===== config.mk =====
export PLATFORM = asap7
export DESIGN_NAME = program_sequencer
export DESIGN_NICKNAME = d
export VERILOG_FILES = /design/src/rtl/icu_pkg.sv /design/src/rtl/seq_ret_stack.sv /design/src/rtl/program_sequencer.sv
export SDC_FILE = /design/constraint.sdc
export NUM_CORES = 1
export LEC_CHECK = 0
export CAP_MARGIN = 20
export CORE_UTILIZATION = 40
export CORNER = BC
export DETAILED_ROUTE_END_ITERATION = 10
export DONT_BUFFER_PORTS = 1
export GPL_ROUTABILITY_DRIVEN = 0
export SKIP_LAST_GASP = 1
export SLEW_MARGIN = 20
export SYNTH_ARGS = -nofsm -noshare
export SYNTH_HDL_FRONTEND = slang
export SYNTH_SLANG_ARGS = --single-unit

===== constraint.sdc =====
# times in ps, capacitances in fF
create_clock -name clk -period 205 [get_ports clk]
set_input_delay 30.75 -clock clk [delete_from_list [all_inputs] [get_ports clk]]
set_output_delay 30.75 -clock clk [all_outputs]
set_load 5 [all_outputs]

===== src/rtl/icu_pkg.sv =====
// Shared definitions for the 1-bit ICU program sequencer: opcode map,
// sequencer FSM state encoding and a small opcode classification helper.
package icu_pkg;

    // Datapath opcodes 0x0-0xB are issued to the control unit; 0xC-0xF are
    // flow-control opcodes executed inside the sequencer.
    typedef enum logic [3:0] {
        OP_NOOP = 4'h0,
        OP_LD   = 4'h1,
        OP_LDC  = 4'h2,
        OP_AND  = 4'h3,
        OP_ANDC = 4'h4,
        OP_OR   = 4'h5,
        OP_ORC  = 4'h6,
        OP_XNOR = 4'h7,
        OP_STO  = 4'h8,
        OP_STOC = 4'h9,
        OP_IEN  = 4'hA,
        OP_OEN  = 4'hB,
        OP_JMP  = 4'hC,
        OP_JSR  = 4'hD,
        OP_RTN  = 4'hE,
        OP_SKZ  = 4'hF
    } opcode_e;

    typedef enum logic [1:0] {
        ST_FETCH = 2'd0,
        ST_WAIT  = 2'd1,
        ST_EXEC  = 2'd2
    } seq_state_e;

    // True for opcodes that go out to the datapath as an issue strobe.
    function automatic logic is_datapath_op(input opcode_e op);
        return (op <= OP_OEN);
    endfunction

endpackage : icu_pkg


===== src/rtl/seq_ret_stack.sv =====
// Return-address LIFO for JSR/RTN. dout always shows the top entry; it is
// only meaningful while empty is low. Push when full and pop when empty are
// ignored (the sequencer flags those cases itself).
module seq_ret_stack #(
    parameter int DEPTH = 4,
    parameter int WIDTH = 8
) (
    input  logic             clk,
    input  logic             rst,
    input  logic             push,
    input  logic             pop,
    input  logic [WIDTH-1:0] din,
    output logic [WIDTH-1:0] dout,
    output logic             full,
    output logic             empty
);

    localparam int CNT_W = $clog2(DEPTH + 1);
    localparam int IDX_W = (DEPTH > 1) ? $clog2(DEPTH) : 1;

    logic [CNT_W-1:0] cnt_q;
    logic [CNT_W-1:0] cnt_d;
    logic [WIDTH-1:0] mem_q [DEPTH];
    logic [IDX_W-1:0] top_idx;
    logic [IDX_W-1:0] wr_idx;
    logic             do_push;
    logic             do_pop;

    assign full    = (cnt_q == CNT_W'(DEPTH));
    assign empty   = (cnt_q == '0);
    assign do_push = push && !full;
    assign do_pop  = pop && !empty;
    assign top_idx = IDX_W'(cnt_q - CNT_W'(1));
    assign wr_idx  = IDX_W'(cnt_q);
    assign dout    = mem_q[top_idx];

    // Occupancy count next-state.
    always_comb begin
        cnt_d = cnt_q;
        if (do_push) begin
            cnt_d = cnt_q + CNT_W'(1);
        end else if (do_pop) begin
            cnt_d = cnt_q - CNT_W'(1);
        end
    end

    // Occupancy register; reset empties the stack.
    always_ff @(posedge clk or posedge rst) begin
        if (rst) begin
            cnt_q <= '0;
        end else begin
            cnt_q <= cnt_d;
        end
    end

    // Entry storage.
    // NOTE: storage has no reset; emptiness is tracked by cnt_q alone, so the
    // array can map onto plain flops or RAM without reset wiring.
    always_ff @(posedge clk) begin
        if (do_push) begin
            mem_q[wr_idx] <= din;
        end
    end

endmodule : seq_ret_stack


===== src/rtl/program_sequencer.sv =====
// Fetch/sequence controller for the 1-bit ICU datapath. Fetches
// {opcode, operand} words over a req/ack handshake, issues datapath opcodes
// as one-cycle strobes and executes JMP/JSR/RTN/SKZ locally.
// Build option: define RET_STACK_EN to add the STACK_DEPTH-entry return
// stack; without it JSR and RTN act as NOOPs and err stays low.
module program_sequencer
    import icu_pkg::*;
#(
    parameter int ADDR_W      = 8,
    parameter int STACK_DEPTH = 4
) (
    input  logic              clk,
    input  logic              rst,
    input  logic              run,
    output logic              mem_req,
    output logic [ADDR_W-1:0] mem_addr,
    input  logic              mem_ack,
    input  logic [ADDR_W+3:0] mem_rdata,
    input  logic              rr,
    output logic              ins_valid,
    output logic [3:0]        ins_op,
    output logic [ADDR_W-1:0] ins_addr,
    output logic [ADDR_W-1:0] pc_out,
    output logic              err
);

    seq_state_e        state_q, state_d;
    logic [ADDR_W-1:0] pc_q, pc_d;
    opcode_e           ir_op_q, ir_op_d;
    logic [ADDR_W-1:0] ir_operand_q, ir_operand_d;
    logic              skip_q, skip_d;
    logic              ins_valid_q, ins_valid_d;
    logic [3:0]        ins_op_q, ins_op_d;
    logic [ADDR_W-1:0] ins_addr_q, ins_addr_d;
    logic              err_q, err_d;
    logic              req_c;
    logic [ADDR_W-1:0] pc_inc;
    opcode_e           rd_op;

    assign pc_inc = pc_q + ADDR_W'(1);
    assign rd_op  = opcode_e'(mem_rdata[ADDR_W+3:ADDR_W]);

`ifdef RET_STACK_EN
    logic              stk_push;
    logic              stk_pop;
    logic [ADDR_W-1:0] stk_dout;
    logic              stk_full;
    logic              stk_empty;

    seq_ret_stack #(
        .DEPTH (STACK_DEPTH),
        .WIDTH (ADDR_W)
    ) u_ret_stack (
        .clk   (clk),
        .rst   (rst),
        .push  (stk_push),
        .pop   (stk_pop),
        .din   (pc_inc),
        .dout  (stk_dout),
        .full  (stk_full),
        .empty (stk_empty)
    );
`endif

    // Next-state, fetch request and issue decisions.
    // NOTE: every output of this block gets a default first so no path leaves
    // a signal unassigned, which would otherwise infer a latch.
    always_comb begin
        state_d      = state_q;
        pc_d         = pc_q;
        ir_op_d      = ir_op_q;
        ir_operand_d = ir_operand_q;
        skip_d       = skip_q;
        ins_valid_d  = 1'b0;
        ins_op_d     = ins_op_q;
        ins_addr_d   = ins_addr_q;
        err_d        = err_q;
        req_c        = 1'b0;
`ifdef RET_STACK_EN
        stk_push     = 1'b0;
        stk_pop      = 1'b0;
`endif
        case (state_q)
            ST_FETCH: begin
                if (run) begin
                    req_c   = 1'b1;
                    state_d = ST_WAIT;
                end
            end
            ST_WAIT: begin
                req_c = 1'b1;
                if (mem_ack) begin
                    ir_op_d      = rd_op;
                    ir_operand_d = mem_rdata[ADDR_W-1:0];
                    state_d      = ST_EXEC;
                    // The strobe is registered here so it is high exactly
                    // for the EXEC cycle; skip cannot change before then.
                    if (!skip_q && is_datapath_op(rd_op)) begin
                        ins_valid_d = 1'b1;
                        ins_op_d    = rd_op;
                        ins_addr_d  = mem_rdata[ADDR_W-1:0];
                    end
                end
            end
            ST_EXEC: begin
                state_d = ST_FETCH;
                pc_d    = pc_inc;
                if (skip_q) begin
                    skip_d = 1'b0;
                end else begin
                    case (ir_op_q)
                        OP_JMP: pc_d = ir_operand_q;
`ifdef RET_STACK_EN
                        OP_JSR: begin
                            if (stk_full) begin
                                err_d = 1'b1;
                            end else begin
                                stk_push = 1'b1;
                                pc_d     = ir_operand_q;
                            end
                        end
                        OP_RTN: begin
                            if (stk_empty) begin
                                err_d = 1'b1;
                            end else begin
                                stk_pop = 1'b1;
                                pc_d    = stk_dout;
                            end
                        end
`endif
                        OP_SKZ: begin
                            if (!rr) begin
                                skip_d = 1'b1;
                            end
                        end
                        default: ;
                    endcase
                end
            end
            default: state_d = ST_FETCH;
        endcase
    end

    // State and datapath registers with asynchronous reset.
    // NOTE: sequential state uses non-blocking assignments so every register
    // samples pre-edge values regardless of statement order.
    always_ff @(posedge clk or posedge rst) begin
        if (rst) begin
            state_q      <= ST_FETCH;
            pc_q         <= '0;
            ir_op_q      <= OP_NOOP;
            ir_operand_q <= '0;
            skip_q       <= 1'b0;
            ins_valid_q  <= 1'b0;
            ins_op_q     <= '0;
            ins_addr_q   <= '0;
            err_q        <= 1'b0;
        end else begin
            state_q      <= state_d;
            pc_q         <= pc_d;
            ir_op_q      <= ir_op_d;
            ir_operand_q <= ir_operand_d;
            skip_q       <= skip_d;
            ins_valid_q  <= ins_valid_d;
            ins_op_q     <= ins_op_d;
            ins_addr_q   <= ins_addr_d;
            err_q        <= err_d;
        end
    end

    // Request is gated by rst so an in-flight fetch is dropped immediately.
    assign mem_req   = req_c && !rst;
    assign mem_addr  = pc_q;
    assign pc_out    = pc_q;
    assign ins_valid = ins_valid_q;
    assign ins_op    = ins_op_q;
    assign ins_addr  = ins_addr_q;
    assign err       = err_q;

endmodule : program_sequencer


==> results of run 1 <==
power by group through the flow:
stage          clock (mW)  combinational, mW  sequential [mW]
2_1_floorplan           0              0.630            0.521
3_3_place_gp            0              0.671            0.527
3_5_place_dp            0              0.674            0.528
4_1_cts             0.160              0.680            0.520
5_1_grt             0.167              0.709            0.526
6_report            0.158              0.680            0.519
metrics by stage:
stage	utilization	setup slack (ps)	hold slack, ps
after floorplan	-	18.0	35.6
after global placement	0.458	33.1	35.8
after detailed placement	0.458	33.6	35.9
after CTS	0.479	6.71	1.15
after global routing	0.486	1.60	0.0108
final	0.486	7.47	2.21
routing by layer:
layer	routed length (µm)	track usage
M2	227	0.146
M3	224	0.106
M4	42	0.0254
M5	25	0.0249
M6	0	0
M7	0	0
kinds of logic (layout without fill, tap and decap cells):
kind of cell    after synthesis  after routing  synth area share
simple gates                 59             59             0.195
flops                        36             36             0.499
buf+inv                      49             70             0.105
compound gates               49             49             0.198
other cells                   2             37           0.00320
sequential cells by signal, summed over array words and instances, names as in the netlist:
name,count
ins_addr,8
ins_op,4
skip_q,1
ir_operand_q,8
state_q,2
ir_op_q,4
mem_addr,8
ins_valid,1
cell usage in the layout (no fill, tap or decap), types with 3 or more instances in the layout:
cell type and instances:
DFFASRHQNx1 36, TIEHIx1 36, INVx1 29, OA21x2 26, BUFx2 21, OR2x2 15, BUFx3 14, NAND2x1 12
OR3x1 8, AO21x1 8, NOR2x1 7, AND3x1 4, OR4x1 4, AND4x1 4, INVx4 3, AND2x2 3
OA211x2 3, AO32x1 3
final cells by class:
| type | instances | area [µm²] |
|---|---|---|
| clock buffer | 6 | 0.539 |
| clock inverter | 2 | 0.175 |
| fill | 382 | 34.1 |
| inverter | 32 | 1.47 |
| multi-input combinational | 108 | 10.7 |
| sequential | 36 | 13.6 |
| tap | 60 | 1.75 |
| tie | 37 | 1.62 |
| timing repair buffer | 30 | 2.39 |
what timing repair did:
item	CTS	global route
hold endpoints to repair	10	8
setup buffers	0	0
hold buffers	9	7
worst max-delay path by stage:
stage / start / endpoint / slack (ps)
after floorplan: rst / mem_req / 18
after global placement: ir_op_q[3] / mem_addr[0] / 33
after detailed placement: ir_op_q[3] / mem_addr[0] / 34
after CTS: state_q[0] / mem_req / 7
after global routing: state_q[0] / mem_req / 2
final: state_q[0] / mem_req / 7
==> results.sh, run 1 <==
export IMPL_wire_per_inst_um=1.67
export IMPL_vias=1868
export IMPL_port_buffers=0
export IMPL_synth_most_common_cell="DFFASRHQNx1"
export IMPL_cp_top_family="flip-flops"
export IMPL_fmax_mhz=5060
export IMPL_grt_pass1_wl_um=836
export IMPL_fin_setup_tns_ps=0
export IMPL_track_usage=0.0611
export IMPL_via_per_inst=6.01
export IMPL_finalCritPeriodShare=0.964
export IMPL_power_frac_comb=0.501
export IMPL_die_x_um=10.3
export IMPL_power_internal_mw=0.763
export IMPL_placementRows=30
export IMPL_finalSetupViolations=0
export IMPL_synth_async_reset_ratio=1.00
export IMPL_drt_iter0_drc=34
export IMPL_min_from="mem_rdata[0]"
export IMPL_top_level_ports=48
export IMPL_clk_pin_slew_ps=27
export IMPL_cts_tree="built"
export IMPL_max_stage_delay_ps=51
export IMPL_cp_end_kind="primary output"
export IMPL_grt_pass1_vias=1708
export IMPL_synthTopCellsByCount="DFFASRHQNx1 (36), INVx1 (29), OA21x2 (26), OR2x2 (15)"
export IMPL_synth_area_leaders="DFFASRHQNx1 (50%), OA21x2 (9.7%), OR2x2 (4.8%)"
export IMPL_path_cells="BUFx3 > INVx1 > OR2x2 > AND3x1"
export IMPL_critical_path_buf_inv_count=2
export IMPL_coreArea_um2=66.5
export IMPL_p_per_area_nw_per_um2=42000
export IMPL_rsz0062_at_grt="false"
export IMPL_path_max_fanout=9
export IMPL_cp_slowest_cell="DFFASRHQNx1"
export IMPL_finClkSkew_ps=3.34
export IMPL_grt_overflow=0
export IMPL_min_delay_path_class="input pin to flip-flop"
export IMPL_ys_ff_latch=36
export IMPL_drc=0
export IMPL_synth_warning_count=1
export IMPL_relSlewSlack=0.712
export IMPL_place_inst=287
export IMPL_min_to="ins_addr[0]"
export IMPL_syn_inst=195
export IMPL_reg2reg_from="ir_op_q[3]"
export IMPL_final_nets=267
export IMPL_switching_share=0.438
export IMPL_drtPass1Iterations=2
export IMPL_ff2ff_setup_slack_ps=27
export IMPL_clkPwrFrac=0.116
export IMPL_clockBufferDepth=2
export IMPL_worstSetupPathDepth=4
export IMPL_yosysTopAreaCell="DFFASRHQNx1"
export IMPL_finish_instance_area_um2=32.3
export IMPL_regToRegEndpoint="mem_addr[0]"
export IMPL_die_area_um2=105
export IMPL_drive_above_1_share=0.359
export IMPL_h_tree_depth=2
export IMPL_cp_start_kind="flip-flop"
export IMPL_syn2layout_area_growth_pct=18.2
export IMPL_p_leak_nw=15.5
export IMPL_status="completed"
export IMPL_dpl_cell_area_um2=30.5
export IMPL_finalCriticalPeriod_ps=198
export IMPL_syn_area_per_cell_um2=0.140
export IMPL_routed_wl_um=520
export IMPL_hold_viol=0
export IMPL_netlist_area_um2=27.4
export IMPL_initial_core_util=0.411
export IMPL_ys_types=30
export IMPL_clock_sinks=36
export IMPL_max_cap_violations=0
export IMPL_holdPathStages=2
export IMPL_cts_root_buf="BUFx2"
export IMPL_stdcell_count=311
export IMPL_cts_resized=0
export IMPL_slew_violations=0
export IMPL_dp_hpwl_um=385
export IMPL_critical_path_arrival_ps=167
export IMPL_synth_top_area_share=0.499
export IMPL_die_h_um=10.3
export IMPL_num_antenna_cells=0
export IMPL_ys_seq_area_frac=0.499
export IMPL_critPathKind="flip-flop to primary output"
export IMPL_clk_latency_ps=39
export IMPL_synthFlopType="DFFASRHQNx1"
export IMPL_grt_max_degree=37
export IMPL_p_total_mw=1.36
export IMPL_tightest_slew_ps=92.2
export IMPL_reg2reg_depth=4
export IMPL_cp_required_ps=174
export IMPL_cts_made_buffers=5
export IMPL_power_switching_mw=0.595
export IMPL_ir_worst_vdd_uv=6090
export IMPL_power_frac_seq=0.382
export IMPL_ant_nets=0
No activity file was read; power rests on OpenSTA's default activity.
==> run 2, diff against run 1 <==
CORE_UTILIZATION = 45   (was 40)
==> results.sh, run 2 (same netlist as run 1, synthesis figures left out) <==
export IMPL_cp_start_kind="flip-flop"
export IMPL_fillers=309
export IMPL_path_cells="BUFx3 > INVx1 > OR2x2 > AND3x1"
export IMPL_max_cap_violations=0
export IMPL_drc=0
export IMPL_cts_tree="built"
export IMPL_wire_per_inst_um=1.71
export IMPL_grt_overflow=0
export IMPL_fin_setup_tns_ps=0
export IMPL_track_usage=0.0679
export IMPL_status="completed"
export IMPL_multi_input_area_um2=10.7
export IMPL_slew_violations=0
export IMPL_dpl_cell_area_um2=30.3
export IMPL_port_buffers=0
export IMPL_final_nets=264
export IMPL_min_from="mem_rdata[8]"
export IMPL_fmax_mhz=5090
export IMPL_path_max_fanout=9
export IMPL_grt_pass1_vias=1731
export IMPL_crit_start="state_q[0]"
export IMPL_dp_hpwl_um=385
export IMPL_reg2reg_from="ir_op_q[3]"
export IMPL_min_delay_path_class="input pin to flip-flop"
export IMPL_p_leak_nw=15.3
export IMPL_cp_top_family="flip-flops"
export IMPL_relSlewSlack=0.739
export IMPL_critical_path_buf_inv_count=2
export IMPL_vias=1848
export IMPL_critPathKind="flip-flop to primary output"
export IMPL_finalCriticalPeriod_ps=196
export IMPL_regArea_um2=13.6
export IMPL_placementRows=28
export IMPL_max_stage_delay_ps=50
export IMPL_via_per_inst=6.10
export IMPL_hold_viol=0
export IMPL_tightest_slew_ps=83.4
export IMPL_drtPass1Iterations=2
export IMPL_critical_path_arrival_ps=166
export IMPL_place_ws_ps=32.6
export IMPL_cts_resized=0
export IMPL_routed_wl_um=518
export IMPL_finClkSkew_ps=3.22
export IMPL_clockBufferDepth=2
export IMPL_cts_made_buffers=5
export IMPL_finalCritPeriodShare=0.958
export IMPL_top_level_ports=48
export IMPL_coreArea_um2=58.4
export IMPL_drt_iter0_drc=17
export IMPL_holdWs_ps=2.77
export IMPL_p_per_area_nw_per_um2=42500
export IMPL_cp_slowest_cell="DFFASRHQNx1"
export IMPL_final_cell_mix="DFFASRHQNx1 (36), TIEHIx1 (36), INVx1 (29), OA21x2 (26), BUFx2 (18)"
export IMPL_ant_nets=0
export IMPL_clock_sinks=36
export IMPL_h_tree_depth=2
export IMPL_syn2layout_area_growth_pct=16.9
export IMPL_finish_instance_area_um2=32.0
export IMPL_p_total_mw=1.36
export IMPL_clk_latency_ps=38
export IMPL_finalSetupViolations=0
export IMPL_initial_core_util=0.469
export IMPL_num_antenna_cells=0
export IMPL_die_h_um=9.80
export IMPL_cp_required_ps=174
export IMPL_cp_end_kind="primary output"
export IMPL_setup_ws_ps=8.68
export IMPL_ir_worst_vdd_uv=6020
export IMPL_grt_pass1_wl_um=833
export IMPL_rsz0062_at_grt="false"
export IMPL_grt_max_degree=37
export IMPL_die_area_um2=96.0
export IMPL_clk_pin_slew_ps=26
export IMPL_die_x_um=9.80
export IMPL_cts_root_buf="BUFx2"
export IMPL_drive_above_1_share=0.348
[run 2: changes by cell type in the layout (fill, tap and decap cells not counted), sizes merged]
| cell | previous run | this run |
|---|---|---|
| BUF | 36 | 33 |
| INV | 34 | 33 |
[run 2: metal layers]
| metal | track usage | vias to the layer above | wire, µm |
|---|---|---|---|
| M1 | - | 697 | - |
| M2 | 0.144 | 1017 | 205 |
| M3 | 0.135 | 97 | 245 |
| M4 | 0.0268 | 37 | 40 |
| M5 | 0.0275 | 0 | 26 |
| M6 | 0 | 0 | 0 |
| M7 | 0 | - | 0 |
[run 2: timing repair]
item                      4_1_cts  5_1_grt
hold endpoints to repair       10        4
hold buffers                    9        4
setup buffers                   0        0
[run 2: cell type report]
cell class | instances | share of cell area
clock inverters | 1 | 0.00274
tie cells | 37 | 0.0506
repair buffers | 27 | 0.0679
well taps | 56 | 0.0511
clock buffers | 6 | 0.0187
flip-flops and latches | 36 | 0.427
inverters | 32 | 0.0461
multi-input cells | 108 | 0.336
[run 2: through the flow]
stage,std cells,util
floorplan,230,-
global placement,283,0.520
detailed placement,283,0.520
CTS,299,0.543
global route,303,0.548
finish,303,0.548
[run 2: path summary, 6_finish.rpt]
kind	to	slack (ps)	cells past startpoint
min in group asynchronous	ins_addr[2]	13	2
worst min-delay path	ins_op[0]	3	2
max in group asynchronous	ins_op[3]	166	2
worst max-delay path	mem_req	9	4
worst min register to register	ins_op[3]	40	1
worst max register to register	mem_addr[0]	27	4
[run 2: power breakdown]
part	internal (mW)	total, mW	leakage [nW]	switching [mW]
sequential	0.438	0.517	4.28	0.0791
combinational	0.263	0.682	10.5	0.419
clock	0.0691	0.160	0.511	0.0908
==> run 3, diff against run 2 <==
clock period = 250 ps   (was 205 ps; I/O delays follow)
==> results.sh, run 3 (same netlist as run 1, synthesis figures left out) <==
export IMPL_port_buffers=0
export IMPL_crit_start="state_q[0]"
export IMPL_finalCritPeriodShare=0.807
export IMPL_max_stage_delay_ps=48
export IMPL_p_total_mw=1.06
export IMPL_h_tree_depth=2
export IMPL_max_cap_violations=0
export IMPL_min_delay_path_class="input pin to flip-flop"
export IMPL_path_max_fanout=10
export IMPL_final_nets=251
export IMPL_drc=0
export IMPL_clk_pin_slew_ps=27
export IMPL_cp_top_family="flip-flops"
export IMPL_cp_end_kind="primary output"
export IMPL_finClkSkew_ps=3.33
export IMPL_die_h_um=9.80
export IMPL_clock_sinks=36
export IMPL_drtPass1Iterations=2
export IMPL_routed_wl_um=504
export IMPL_wire_per_inst_um=1.73
export IMPL_die_x_um=9.80
export IMPL_tightest_slew_ps=88.5
export IMPL_num_antenna_cells=0
export IMPL_cp_start_kind="flip-flop"
export IMPL_cts_tree="built"
export IMPL_critPathKind="flip-flop to primary output"
export IMPL_critical_path_arrival_ps=164
export IMPL_drive_above_1_share=0.315
export IMPL_cp_required_ps=213
export IMPL_cts_made_buffers=5
export IMPL_cp_slowest_cell="DFFASRHQNx1"
export IMPL_critical_path_buf_inv_count=2
export IMPL_cts_root_buf="BUFx2"
export IMPL_status="completed"
export IMPL_p_per_area_nw_per_um2=34500
export IMPL_cts_resized=0
export IMPL_grt_pass1_wl_um=812
export IMPL_path_cells="BUFx3 > INVx1 > OR2x2 > AND3x1"
export IMPL_die_area_um2=96.0
export IMPL_drt_iter0_drc=44
export IMPL_syn2layout_area_growth_pct=12.6
export IMPL_grt_overflow=0
export IMPL_clk_latency_ps=39
export IMPL_finalSetupViolations=0
export IMPL_reg2reg_from="skip_q"
export IMPL_initial_core_util=0.469
export IMPL_finalCriticalPeriod_ps=202
export IMPL_grt_max_degree=37
export IMPL_p_leak_nw=14.2
export IMPL_fmax_mhz=4950
export IMPL_coreArea_um2=58.4
export IMPL_hold_viol=0
export IMPL_clockBufferDepth=2
export IMPL_slew_violations=0
export IMPL_min_from="mem_rdata[10]"
export IMPL_track_usage=0.0662
export IMPL_fillers=330
export IMPL_fin_setup_tns_ps=0
export IMPL_vias=1832
export IMPL_dp_hpwl_um=377
export IMPL_relSlewSlack=0.723
export IMPL_via_per_inst=6.30
export IMPL_grt_pass1_vias=1756
export IMPL_placementRows=28
export IMPL_rsz0062_at_grt="false"
export IMPL_final_cell_mix="DFFASRHQNx1 (36), TIEHIx1 (36), INVx1 (29), OA21x2 (26), OR2x2 (15)"
export IMPL_ir_worst_vdd_uv=4860
export IMPL_top_level_ports=48
export IMPL_ant_nets=0
export IMPL_holdWs_ps=2.92
-- run 3: cell types whose count changed in the layout (fill, tap and decap cells not counted), sizes merged --
cell	delta
INV	+2
BUF	-14
-- run 3: worst reg2reg max path, stage delays in order (launching register included) --
cell	delay [ps]
DFFASRHQNx1	65
INVx2	20
OR5x1	38
INVx1	33
OA21x2	26
-- run 3: through the flow --
stage / instances / instance area (µm²) / util / setup slack [ps]
2_1_floorplan: 230 / 28.9 / - / 49.5
3_3_place_gp: 274 / 29.6 / 0.506 / 65.4
3_5_place_dp: 274 / 29.6 / 0.506 / 62.6
4_1_cts: 291 / 30.8 / 0.527 / 47.4
5_1_grt: 291 / 30.8 / 0.527 / 41.0
6_report: 291 / 30.8 / 0.527 / 48.1
-- run 3: worst paths after layout --
path / to / slack, ps / cells after the start
max in group asynchronous: mem_addr[7] / 207 / 2
max reg2reg: ins_addr[0] / 57 / 4
max: mem_req / 48 / 4
min reg2reg: ins_op[3] / 41 / 1
min in group asynchronous: ins_addr[4] / 17 / 2
min: ins_op[3] / 3 / 2
-- run 3: report_power, final --
group          total, mW  internal (mW)  leakage, nW  switching (mW)
Sequential         0.441          0.359         4.28          0.0817
Clock              0.112         0.0338        0.364          0.0783
Combinational      0.510          0.191         9.53           0.319
Total               1.06          0.584         14.2           0.479
-- run 3: layout make-up --
class / count / area [µm²] / share of cell area
clock buffers: 5 / 0.365 / 0.0118
tie cells: 37 / 1.62 / 0.0526
multi-input cells: 108 / 10.7 / 0.349
well taps: 56 / 1.63 / 0.0530
inverters: 32 / 1.47 / 0.0478
flip-flops and latches: 36 / 13.6 / 0.443
clock inverters: 3 / 0.219 / 0.00710
repair buffers: 14 / 1.09 / 0.0355
-- run 3: timing repair --
action,CTS,global route
hold buffers,9,0
hold endpoints to repair,9,0
setup buffers,0,0
-- run 3: layer usage --
metal | part of all wire | vias up | wire, µm | global-route usage
M5 | 0.054 | 0 | 27 | 0.0306
M6 | 0 | 0 | 0 | 0
M1 | - | 672 | - | -
M2 | 0.38 | 1007 | 191 | 0.139
M7 | 0 | - | 0 | 0
M3 | 0.46 | 116 | 233 | 0.127
M4 | 0.10 | 37 | 51 | 0.0297
